**src/rtl/ps2_pkg.sv**
```systemverilog
// Shared PS/2 definitions: transmitter state encoding, scan-code prefixes
// and the 11-bit frame builder (also used by the receiver side).
package ps2_pkg;

    typedef enum logic [2:0] {
        IDLE,
        LOAD,
        HI,
        LO,
        GAP
    } ps2_tx_state_t;

    localparam logic [7:0] PS2_EXT_PREFIX   = 8'hE0;
    localparam logic [7:0] PS2_BREAK_PREFIX = 8'hF0;
    localparam int         PS2_FRAME_BITS   = 11;

    // Frame bit 0 goes on the wire first: start 0, d0..d7, odd parity, stop 1.
    function automatic logic [PS2_FRAME_BITS-1:0] ps2_frame(input logic [7:0] data);
        return {1'b1, ~^data, data, 1'b0};
    endfunction

endpackage

```
**src/rtl/ps2_half_tick.sv**
```systemverilog
// PS/2 half-period divider: counts 0..CLK_DIV-1 while enabled and flags the
// last count as a tick. Clear forces the count back to zero.
module ps2_half_tick #(
    parameter int CLK_DIV = 2000
) (
    input  logic clk,
    input  logic reset,
    input  logic en,
    input  logic clr,
    output logic tick
);

    localparam int             CW   = (CLK_DIV > 1) ? $clog2(CLK_DIV) : 1;
    localparam logic [CW-1:0]  LAST = CW'(CLK_DIV - 1);

    logic [CW-1:0] cnt_q, cnt_d;

    assign tick = en && (cnt_q == LAST);

    // Next count: clear wins, otherwise wrap on tick.
    always_comb begin
        cnt_d = cnt_q;
        if (clr) begin
            cnt_d = '0;
        end else if (en) begin
            cnt_d = tick ? '0 : cnt_q + CW'(1);
        end
    end

    // Count register with synchronous reset.
    always_ff @(posedge clk) begin
        if (reset) cnt_q <= '0;
        else       cnt_q <= cnt_d;
    end

endmodule

```
**src/rtl/ps2_key_tx.sv**
```systemverilog
// PS/2 device-side transmitter: expands one key event into 1-3 scan-code
// bytes and shifts each out as an 11-bit frame followed by an idle gap.
//
// state | meaning
// IDLE  | lines high, ready for an event, divider held at 0
// LOAD  | zero-cycle step: pick next byte, build its frame, go to HI
// HI    | ps2_clk high, current bit presented on ps2_data
// LO    | ps2_clk low, data held for the host to sample
// GAP   | both lines high for GAP_HALF half-periods after each byte
module ps2_key_tx
    import ps2_pkg::*;
#(
    parameter int CLK_DIV  = 2000,
    parameter int GAP_HALF = 8
) (
    input  logic       clk,
    input  logic       reset,
    input  logic [7:0] tx_code,
    input  logic       tx_ext,
    input  logic       tx_release,
    input  logic       tx_valid,
    output logic       tx_ready,
    output logic       ps2_clk,
    output logic       ps2_data,
    output logic       tx_done
);

    localparam int                GW       = (GAP_HALF > 1) ? $clog2(GAP_HALF) : 1;
    localparam logic [GW-1:0]     GAP_LAST = GW'(GAP_HALF - 1);
    localparam logic [3:0]        LAST_BIT = 4'(PS2_FRAME_BITS - 1);

    ps2_tx_state_t             state_q, state_d;
    logic [3:0]                bit_idx_q, bit_idx_d;
    logic [1:0]                byte_idx_q, byte_idx_d;
    logic [1:0]                last_idx_q, last_idx_d;
    logic [GW-1:0]             gap_cnt_q, gap_cnt_d;
    logic [2:0][7:0]           bytes_q, bytes_d;
    logic [PS2_FRAME_BITS-1:0] frame_q, frame_d;
    logic                      ps2_clk_q, ps2_clk_d;
    logic                      ps2_data_q, ps2_data_d;
    logic                      tx_done_q, tx_done_d;
    logic [7:0]                sel_byte;
    logic                      tick;

    ps2_half_tick #(.CLK_DIV(CLK_DIV)) u_half_tick (
        .clk   (clk),
        .reset (reset),
        .en    (state_q != IDLE),
        .clr   (state_q == IDLE),
        .tick  (tick)
    );

    assign tx_ready = (state_q == IDLE);
    assign ps2_clk  = ps2_clk_q;
    assign ps2_data = ps2_data_q;
    assign tx_done  = tx_done_q;

    // Next state, byte queue build, frame load and registered line values.
    always_comb begin
        state_d    = state_q;
        bit_idx_d  = bit_idx_q;
        byte_idx_d = byte_idx_q;
        last_idx_d = last_idx_q;
        gap_cnt_d  = gap_cnt_q;
        bytes_d    = bytes_q;
        frame_d    = frame_q;
        tx_done_d  = 1'b0;
        sel_byte   = 8'h00;

        case (state_q)
            IDLE: begin
                if (tx_valid) begin
                    byte_idx_d = 2'd0;
                    if (tx_ext) begin
                        bytes_d[0] = PS2_EXT_PREFIX;
                        if (tx_release) begin
                            bytes_d[1] = PS2_BREAK_PREFIX;
                            bytes_d[2] = tx_code;
                            last_idx_d = 2'd2;
                        end else begin
                            bytes_d[1] = tx_code;
                            last_idx_d = 2'd1;
                        end
                    end else if (tx_release) begin
                        bytes_d[0] = PS2_BREAK_PREFIX;
                        bytes_d[1] = tx_code;
                        last_idx_d = 2'd1;
                    end else begin
                        bytes_d[0] = tx_code;
                        last_idx_d = 2'd0;
                    end
                    state_d = LOAD;
                end
            end
            HI: begin
                if (tick) state_d = LO;
            end
            LO: begin
                if (tick) begin
                    if (bit_idx_q < LAST_BIT) begin
                        bit_idx_d = bit_idx_q + 4'd1;
                        state_d   = HI;
                    end else begin
                        gap_cnt_d = '0;
                        state_d   = GAP;
                    end
                end
            end
            GAP: begin
                if (tick) begin
                    if (gap_cnt_q == GAP_LAST) begin
                        if (byte_idx_q == last_idx_q) begin
                            tx_done_d = 1'b1;
                            state_d   = IDLE;
                        end else begin
                            byte_idx_d = byte_idx_q + 2'd1;
                            state_d    = LOAD;
                        end
                    end else begin
                        gap_cnt_d = gap_cnt_q + GW'(1);
                    end
                end
            end
            default: state_d = IDLE;
        endcase

        // LOAD resolves in the same cycle so the start bit appears right away.
        if (state_d == LOAD) begin
            case (byte_idx_d)
                2'd0:    sel_byte = bytes_d[0];
                2'd1:    sel_byte = bytes_d[1];
                default: sel_byte = bytes_d[2];
            endcase
            frame_d   = ps2_frame(sel_byte);
            bit_idx_d = 4'd0;
            state_d   = HI;
        end

        ps2_clk_d  = (state_d != LO);
        ps2_data_d = ((state_d == HI) || (state_d == LO)) ? frame_d[bit_idx_d] : 1'b1;
    end

    // State and output registers; reset drops any event in flight.
    always_ff @(posedge clk) begin
        if (reset) begin
            state_q    <= IDLE;
            bit_idx_q  <= 4'd0;
            byte_idx_q <= 2'd0;
            last_idx_q <= 2'd0;
            gap_cnt_q  <= '0;
            bytes_q    <= '0;
            frame_q    <= '1;
            ps2_clk_q  <= 1'b1;
            ps2_data_q <= 1'b1;
            tx_done_q  <= 1'b0;
        end else begin
            state_q    <= state_d;
            bit_idx_q  <= bit_idx_d;
            byte_idx_q <= byte_idx_d;
            last_idx_q <= last_idx_d;
            gap_cnt_q  <= gap_cnt_d;
            bytes_q    <= bytes_d;
            frame_q    <= frame_d;
            ps2_clk_q  <= ps2_clk_d;
            ps2_data_q <= ps2_data_d;
            tx_done_q  <= tx_done_d;
        end
    end

endmodule
```
**config.mk**
```make
export PLATFORM = ihp-sg13g2
export DESIGN_NAME = ps2_key_tx
export DESIGN_NICKNAME = d
export VERILOG_FILES = /design/src/rtl/ps2_pkg.sv /design/src/rtl/ps2_half_tick.sv /design/src/rtl/ps2_key_tx.sv
export SDC_FILE = /design/constraint.sdc
export NUM_CORES = 1
export LEC_CHECK = 0
export ABC_AREA = 1
export BUFFER_PORTS_ARGS = -buffer_cell sg13g2_buf_2
export CAP_MARGIN = 20
export CORE_ASPECT_RATIO = 0.5
export CORE_MARGIN = 25
export CORE_UTILIZATION = 62
export CTS_BUF_LIST = sg13g2_buf_4 sg13g2_buf_8
export DETAILED_ROUTE_END_ITERATION = 16
export GPL_TIMING_DRIVEN = 1
export PLACE_DENSITY = 0.83
export SYNTH_ARGS = -nofsm -noshare
export SYNTH_HDL_FRONTEND = slang
export SYNTH_SLANG_ARGS = --single-unit
```
**constraint.sdc**
```tcl
create_clock -name clk -period 2.05 [get_ports clk]
set_clock_uncertainty 0.15 [all_clocks]
set_input_delay 0.41 -clock clk [delete_from_list [all_inputs] [get_ports clk]]
set_output_delay 0.41 -clock clk [all_outputs]
set_load 0.02 [all_outputs]
```
# Yosys cells after proc, flatten, opt, wreduce, memory -nomap -nowiden
# Cells that the tools add are included.
[word_totals]
ff_bits = 63
in_bits = 13
elab_cells = 90
[classes]
n_addsub = 4
n_lt_le_gt_ge = 2
eq_ne = 15
muxes = 40
bitwise = 4
n_reduce_logical = 12
[op_table]
columns = ["op", "n"]
rows = [
  ["$mux 24", 2],
  ["$mux 8", 5],
  ["$mux 3", 11],
  ["$mux 11", 2],
  ["$mux 16", 1],
  ["$mux 4", 4],
  ["$pmux 8 s2", 1],
  ["$eq 3x2->1 const B", 4],
  ["$mux 2", 6],
  ["$pmux 3 s4", 1],
  ["$add 11x1->11 const B", 1],
  ["$eq 11x11->1 const B", 1],
  ["$reduce_xnor 8->1", 1],
  ["$eq 3x3->1 const B", 2],
  ["$pmux 3 s2", 1],
  ["$lt 4x5->1 const B", 1],
  ["$reduce_and 5->1", 1],
  ["$add 4x1->4 const B", 1],
  ["$bmux 1 s4", 1],
  ["$lt 4x4->1 const B", 1],
  ["$mux 1", 4],
  ["$ne 2x1->1 const B", 2],
  ["$ne 2x2->1 const B", 2],
  ["$not 1->1", 4],
  ["other kinds (16)", 17],
]

# Logic depth before layout (Yosys ltp)
# Gate-level depths: netlist (run 1).
[depth]
word_depth = 12
depth_mapped = 19
ltp_nobuf = 19

# By module
# A second synthesis (run 1) with hierarchy kept.
[unflattened]
hier_cells = 508
area_unflattened_um2 = 6833.0
[by_module_without_submodules]
columns = ["mod", "n_inst", "cells_each", "area_per_inst_um2", "seq_area_each_um2"]
rows = [
  ["ps2_key_tx", 1, 434, 5737.1, 2547.4],
  ["ps2_half_tick", 1, 74, 1095.9, 538.9],
]

# Worst setup path after synthesis (run 1)
# Ideal clock, no wire load.
[synth_path]
path_kind = "register to register"
start = "reg state_q[0]"
end = "reg frame_q[9]"
setup_time_ps = 120
arrival_ps = 1620
required_time_ps = 1780
setup_slack_ps = 160
path_stages_with_launch = 14
path_cell_list = "dfrbpq_1 > nor3_1 > nand2_1 > nor2_1 > nand2_1 > o21ai_1 > nor3_1 > nor2_1 > nand2_1 > xnor2_1 > xnor2_1 > nand2_1 > nand3_1 > nand2_1"
[synth_via]
elab_cells_between_ends = 22
classes_between = "eq/ne (5); mux (12); reduce/logical (5)"
[synth_rtl]
columns = ["item", "line", "rtl"]
rows = [
  ["start: declaration", "ps2_key_tx.sv:32", "ps2_tx_state_t state_q, state_d;"],
  ["start signal: assignment", "ps2_key_tx.sv:157", "state_q <= state_d;"],
  ["$logic_not 3->1 *", "-", ""],
  ["named net tx_ready", "ps2_key_tx.sv:22", "output logic tx_ready,"],
  ["$pmux 2 s2", "ps2_key_tx.sv:70", "case (state_q)"],
  ["$eq 2x1->1 / $logic_not 2->1 (equally long branches)", "ps2_key_tx.sv:129", "case (byte_idx_d)"],
  ["$pmux 8 s2", "ps2_key_tx.sv:129", ""],
  ["$mux 8", "ps2_key_tx.sv:128", "if (state_d == LOAD) begin"],
  ["$reduce_xnor 8->1", "ps2_pkg.sv:19", "return {1'b1, ~^data, data, 1'b0};"],
  ["$mux 11 *", "ps2_key_tx.sv:128", ""],
  ["end signal: assignment", "ps2_key_tx.sv:163", "frame_q <= frame_d;"],
  ["end: declaration", "ps2_key_tx.sv:38", "logic [PS2_FRAME_BITS-1:0] frame_q, frame_d;"],
]
# Mark *: on every way through the listed nets, which the timed path passes. The rest lies on a longest branch. The select of a mux whose other input is x is not followed.
# A chain may end at the register's enable or synchronous reset.

# Final worst setup path (run 1)
[layout_path]
start = "reg state_q[1]"
end = "reg ps2_data_q (netlist: ps2_data)"
[layout_via]
elab_chain_len = 11
elab_cells_between_ends = 33
classes_between = "eq/ne (7); mux (18); bitwise (1); reduce/logical (7)"
[layout_rtl]
columns = ["item", "line", "rtl"]
rows = [
  ["$reduce_bool 3->1", "ps2_key_tx.sv:48", ".en (state_q != IDLE),"],
  ["$logic_and 1x1->1", "ps2_half_tick.sv:18", "assign tick = en && (cnt_q == LAST);"],
  ["$mux 2", "ps2_key_tx.sv:110", "if (tick) begin"],
  ["$pmux 2 s2", "ps2_key_tx.sv:70", ""],
  ["$eq 2x1->1 / $logic_not 2->1 (equally long branches)", "ps2_key_tx.sv:129", ""],
  ["$pmux 8 s2", "ps2_key_tx.sv:129", ""],
  ["$mux 8", "ps2_key_tx.sv:128", ""],
  ["$reduce_xnor 8->1", "ps2_pkg.sv:19", ""],
  ["$mux 11", "ps2_key_tx.sv:128", ""],
  ["$bmux 1 s4", "ps2_key_tx.sv:140", "ps2_data_d = ((state_d == HI) || (state_d == LO)) ? frame_d[bit_idx_d] : 1'b1;"],
  ["$mux 1 (implied by the code)", "ps2_key_tx.sv:140", ""],
  ["end signal: assignment", "ps2_key_tx.sv:165", "ps2_data_q <= ps2_data_d;"],
  ["end: declaration", "ps2_key_tx.sv:40", "logic ps2_data_q, ps2_data_d;"],
]
# Parallel ways exist; a longest one is shown, timed or not. The select of a mux whose other input is x is not followed.

==> run metrics, run 1 <==
status=complete, but fails checks; failing checks=max-fanout violations; sequential area share after synthesis=0.483; Max-Slew Margin vs Limit=0.907; synthesized area per cell=13.8 um^2; sw power=0.502 mW; post-DP HPWL=8420 um; CP arrival=1890 ps; Comb power frac=0.079; Min Hold Slack=roughly 120 ps; I/O Pins=17; Seq pwr share=0.593; fmax=516 MHz; DRC=0; critical path class=register to register; WL per Instance=around 20 um; final setup margin=112 ps; Metal2 wire length=5770 um; initial DRC count=between 200 and 300; CP Cell Sequence=inv_1 > nand3_1 > buf_4 > nand2_2 > nor2_2 > nand3_1 > buf_4 > nand2_2 > nand2_2 > buf_1 > nand2_2 > nor2_1 > nor2_2 > nand2_1 > o21ai_1 > nand2_1 > nand2_1 > nand2_1 > nand3_1 > nand2_1; number of buffers and inverters on the critical path=4; fin cells=593; Worst Path Required=2000 ps; pin count of the biggest net entering global routing=17; CP Capture Type=register; vias in the first global route=3215; YS warnings=1; Clock Pin Slew Worst Setup and Hold Paths=30 ps; total gr overflow=0; max incr delay on CP=210 ps; post-synth top area share=0.483; TritonRoute pass-1 iters=4; commonest non-fill, non-tap cells in the layout=94 x nand2_1, 68 x nor2_1, 63 x tiehi; clock tree root driver cell=buf_8; vias per cell=5.43; Core Rows=18; Filler cells=between 400 and 500; antenna viol nets, final=0; CP dominant cell by count=nand2_1; max-fanout violation count=1; die extent in y=122 um; Tap Count=0; startpoint types=register; Worst Tran Pin Value=233 ps; # Max-Cap Violations=0; Die ar.=0.0236 mm^2; P_int=approximately 2.4 mW; minimum clock period=between 1500 and 2000 ps; All-Layer GR Usage=0.0693; DR WL Metal4=371 um; Syn Inst Count=465; Setup TNS=0 ps; synth-to-layout area growth=21.5%; Starting Density=0.657; Place WS=56.2 ps; n_diodes=0; Leak=around 160 nW; Clock H-tree levels=4; CTS max path bufs=2; Pins Over Slew Limit=0; Final Hold Fails=0; PD cells=372 mW/mm^2; total CTS buffers=17; CTS tree=built; synthesized area=about 0.0064 mm^2; CTS Hold Bufs=0; RePlAce Congestion=0.487; DR WL Metal3=around 5500 um; initial antenna violation count=0; Clock power frac=0.329; # nets final=607; Core ar.=0.00973 mm^2; CP max stage cell=dfrbpq_1; Synth area leaders=dfrbpq_1 48%, nand2_1 11%, nor2_1 7.8%; Synth Register Bits=63; fraction of layout cells with a size suffix above 1=0.132; final core utilization=0.798; fin crit share=0.946; die width=194 um; Sink Count=63; most common cell after layout, fill and taps aside=nand2_1; global-route wire length before repair=18600 um; latest clock arrival within the worst-skew pair=220 ps; Crit path max-delay family=simple AND/OR/NAND/NOR gates; dpl cells=562; DRT Wirelength=11600 um; worst min-delay path class=register to register; sw frac=0.174; synth unique cells=28; area leader, netlist=dfrbpq_1; IO Port Bufs=16; VDD IR max=between 0.008 and 0.009 V; setup violators final=0; CP Max Fanout=6; Vias=3221
## area by class of cell
type | instances | area (um^2) | share of cell area
multi-input combinational | 334 | 2970 | 0.383
sequential | 63 | 3090 | 0.398
timing repair buffer | 61 | 546 | 0.0703
tie | 63 | 457 | 0.0589
clock inverter | 1 | 5.44 | 0.000701
inverter | 54 | 294 | 0.0379
clock buffer | 17 | 401 | 0.0516
## what timing repair did
action | in CTS | in global routing
resized for setup | 0 | 28
setup buffers | 0 | 13
setup endpoints to repair | 0 | 2
## per-stage QoR
stage / power, mW / area (um^2)
5_1_grt: 2.98 / 7770
2_1_floorplan: 1.87 / 6840
3_3_place_gp: 1.93 / 7140
4_1_cts: 2.88 / 7550
3_5_place_dp: 1.93 / 7140
6_report: 2.89 / 7770
## worst reg2reg max path, stage by stage, from the launching register on
cell and delay, ps:
dfrbpq_1 210, inv_1 80, nand3_1 60, buf_4 110, nand2_2 60, nor2_2 140
nand3_1 110, buf_4 100, nand2_2 50, nand2_2 90, buf_1 100, nand2_2 50
nor2_1 50, nor2_2 80, nand2_1 70, o21ai_1 70, nand2_1 70, nand2_1 40
nand2_1 50, nand3_1 40, nand2_1 50
## cells by family (layout without fill, tap and decap cells)
family,after synthesis,in the layout,synth area share
compound gates,43,43,0.0635
xor+xnor,15,15,0.0341
buf+inv,67,133,0.0619
flops,63,63,0.483
mux,3,3,0.00851
other cells,1,63,0.00114
simple gates,273,273,0.348
## power groups by stage
stage	clock network (mW)	registers, mW	logic, mW
2_1_floorplan	0	1.72	0.148
3_3_place_gp	0	1.72	0.204
3_5_place_dp	0	1.72	0.206
4_1_cts	0.962	1.71	0.210
5_1_grt	1.01	1.71	0.252
6_report	0.949	1.71	0.227
## Yosys cell counts
cell type,count
nand3b_1,2
nand2b_1,3
dfrbpq_1,63
a21o_1,1
nand3_1,31
and3_1,1
nor2_1,69
tiehi,1
nor2_2,2
nand2_1,101
a21oi_1,20
nand4_1,5
buf_4,1
nand2_2,9
nor3_2,2
nor2b_2,1
o21ai_1,17
xor2_1,3
xnor2_1,12
inv_1,54
mux2_1,3
nor2b_1,13
buf_1,12
and2_1,8
a221oi_1,1
nor3_1,25
or2_1,1
a22oi_1,4
## layer usage
layer,part of all wire,vias up,GRT usage
Metal4,0.032,0,0
Metal3,0.47,59,0.118
Metal5,0,-,0
Metal1,-,1717,-
Metal2,0.50,1445,0.165
## flip-flops by register name, indices dropped and copies added, names as in the netlist
register,flops
bit_idx_q,4
byte_idx_q,2
bytes_q,24
frame_q,11
gap_cnt_q,3
last_idx_q,2
ps2_clk,1
ps2_data,1
state_q,3
tx_done,1
u_half_tick.cnt_q,11
## path summary, 6_finish.rpt
path	from	to	slack, ps	cells after the start
max reg2reg	state_q[1]	ps2_data	110	20
min	u_half_tick.cnt_q[0]	u_half_tick.cnt_q[0]	120	1
min reg2reg	u_half_tick.cnt_q[0]	u_half_tick.cnt_q[0]	120	1
max	state_q[1]	ps2_data	110	20
Note: power is estimated with default switching activity, not from simulation.
==> run 2: changes to the inputs <==
clock period = 2 ns   (was 2.05 ns; I/O delays follow)
==> run 2 against run 1 <==
  * The flow still finishes with violations (max-fanout violations)
  * Fmax up 1.1%
  * Die area did not move
  * Total power increased by 1.9%
  * Sequential power up 2%
  * Setup slack worse by 29 ps
  * Clock-buffer cell count unchanged
  * Cell count rose by 0.67%
  * Critical path type unchanged
  * Largest power group unchanged
  * Highest routed layer unchanged
==> run metrics, run 2 (synthesized netlist as in run 1, its figures left out) <==
RePlAce Congestion=0.473 (-2.9%); vias per cell=5.42 (-0.21%); Starting Density=0.657 (unchanged); n_diodes=0 (unchanged); Pins Over Slew Limit=0 (unchanged); DRC=0 (unchanged); synth-to-layout area growth=22.0%; Filler cells=422 (-0.47%); Worst Path Required=1950 ps (-50 ps); antenna viol nets, final=0 (unchanged); VDD IR max=0.00613 V (-26%); global-route wire length before repair=18400 um (-0.97%); Vias=3236 (+0.47%); clock tree root driver cell=buf_8; Top Registers=bytes_q: 24 flops, frame_q: 11 flops, u_half_tick.cnt_q: 11 flops; max reg flops=24 (unchanged); latest clock arrival within the worst-skew pair=220 ps (about the same); PnR Total Power=2.94 mW (+1.9%); Core ar.=0.00973 mm^2 (unchanged); Core Rows=18 (unchanged); DRT Wirelength=11400 um (-1.7%); max-fanout violation count=1 (unchanged); startpoint types=register; WL per Instance=19.1 um (-2.4%); Worst Tran Pin Value=262 ps (+28.2 ps); DR WL Metal4=505 um (+36%); Metal2 wire length=5580 um (-3.2%); TritonRoute pass-1 iters=4 (unchanged); PD cells=377 mW/mm^2 (+1.4%); Leak=163 nW (-0.64%); setup violators final=0 (unchanged); fraction of layout cells with a size suffix above 1=0.136 (+0.00414); initial DRC count=270 (-1.1%); minimum clock period=1920 ps (-21.2 ps); worst min-delay path class=register to register; CTS tree=built; initial antenna violation count=0 (unchanged); CP arrival=1870 ps (-20 ps); CP Max Fanout=7 (+1); Clock H-tree levels=4 (unchanged); I/O Pins=17 (unchanged); Sink Count=63 (unchanged); Tap Count=0 (unchanged); most common cell after layout, fill and taps aside=nand2_1; CTS Hold Bufs=0 (unchanged); Die ar.=0.0236 mm^2 (unchanged); vias in the first global route=3280 (+2.0%); total CTS buffers=17 (unchanged); All-Layer GR Usage=0.0679 (-0.00140); fin crit share=0.959 (+0.0131); pin count of the biggest net entering global routing=17 (unchanged); failing checks=max-fanout violations; critical path class=register to register; post-DP HPWL=8480 um (+0.77%); # nets final=611 (+0.66%); die width=194 um (unchanged); die extent in y=122 um (unchanged); Max-Slew Margin vs Limit=0.896 (-0.0112); CP Capture Type=register; Largest Register=bytes_q; IO Port Bufs=16 (unchanged); total gr overflow=0 (unchanged); RSZ-0062 raised after global routing=true; commonest non-fill, non-tap cells in the layout=93 x nand2_1, 66 x nor2_1, 63 x tiehi; DR WL Metal3=5320 um (-2.7%); CTS max path bufs=2 (unchanged); Clock Pin Slew Worst Setup and Hold Paths=30 ps (about the same); fmax=522 MHz (+1.1%); # Max-Cap Violations=0 (unchanged); final core utilization=0.802 (+0.00392); status=complete, but fails checks; Final Hold Fails=0 (unchanged)
## run 2: cell type report
type | count | area (um^2) | area share
tie cells | 63 | 457 | 0.0586
repair buffers | 65 | 566 | 0.0725
multi-input cells | 334 | 2980 | 0.382
clock inverters | 1 | 5.44 | 0.000698
clock buffers | 17 | 401 | 0.0514
flip-flops and latches | 63 | 3090 | 0.396
inverters | 54 | 299 | 0.0384
## run 2: worst max-delay path, stage by stage, from the launching register on
cell,delay (ps)
dfrbpq_2,210
inv_2,40
nand3_1,60
buf_4,110
nand2_2,60
nor2_2,110
nand3_1,110
buf_4,100
nand2_2,50
nand2_2,120
buf_8,120
nor2b_2,50
nor2_1,50
nand2_2,80
nand2_1,100
nand2_1,60
a21oi_1,60
nand2b_1,50
nand3_1,80
nand2_1,40
## run 2: stage by stage
stage | area, um^2 | TNS [ps] | std cells | setup WS (ps) | hold WS [ps]
3_5_place_dp | 7180 | 0 | 567 | 2.39 | 128
2_1_floorplan | 6840 | 0 | 527 | 110 | 108
4_1_cts | 7600 | 0 | 586 | 8.38 | 136
5_1_grt | 7800 | -171 | 597 | -87.9 | 151
3_3_place_gp | 7180 | 0 | 567 | 33.1 | 124
6_report | 7800 | 0 | 597 | 82.9 | 131
## run 2: where the power goes
group | switching [mW] | total [mW] | internal (mW)
Sequential | 0.0128 | 1.75 | 1.74
Combinational | 0.140 | 0.223 | 0.0833
Clock | 0.346 | 0.963 | 0.618
## run 2: worst paths after layout
kind / startpoint / to / slack [ps] / cells past startpoint
worst max-delay path: state_q[2] / ps2_data / 80 / 19
worst min-delay path: u_half_tick.cnt_q[0] / u_half_tick.cnt_q[0] / 130 / 1
worst max register to register: state_q[2] / ps2_data / 80 / 19
worst min register to register: u_half_tick.cnt_q[0] / u_half_tick.cnt_q[0] / 130 / 1
## run 2: per-layer routing
layer,vias up,global-route usage,part of all wire
Metal3,104,0.118,0.47
Metal4,0,0.00117,0.044
Metal2,1406,0.157,0.49
Metal5,-,0,0
Metal1,1726,-,-
## run 2: repair_timing
action,CTS,global route
setup endpoints to repair,2,2
pin swaps,1,11
gates resized for setup,1,29
setup buffers,1,11
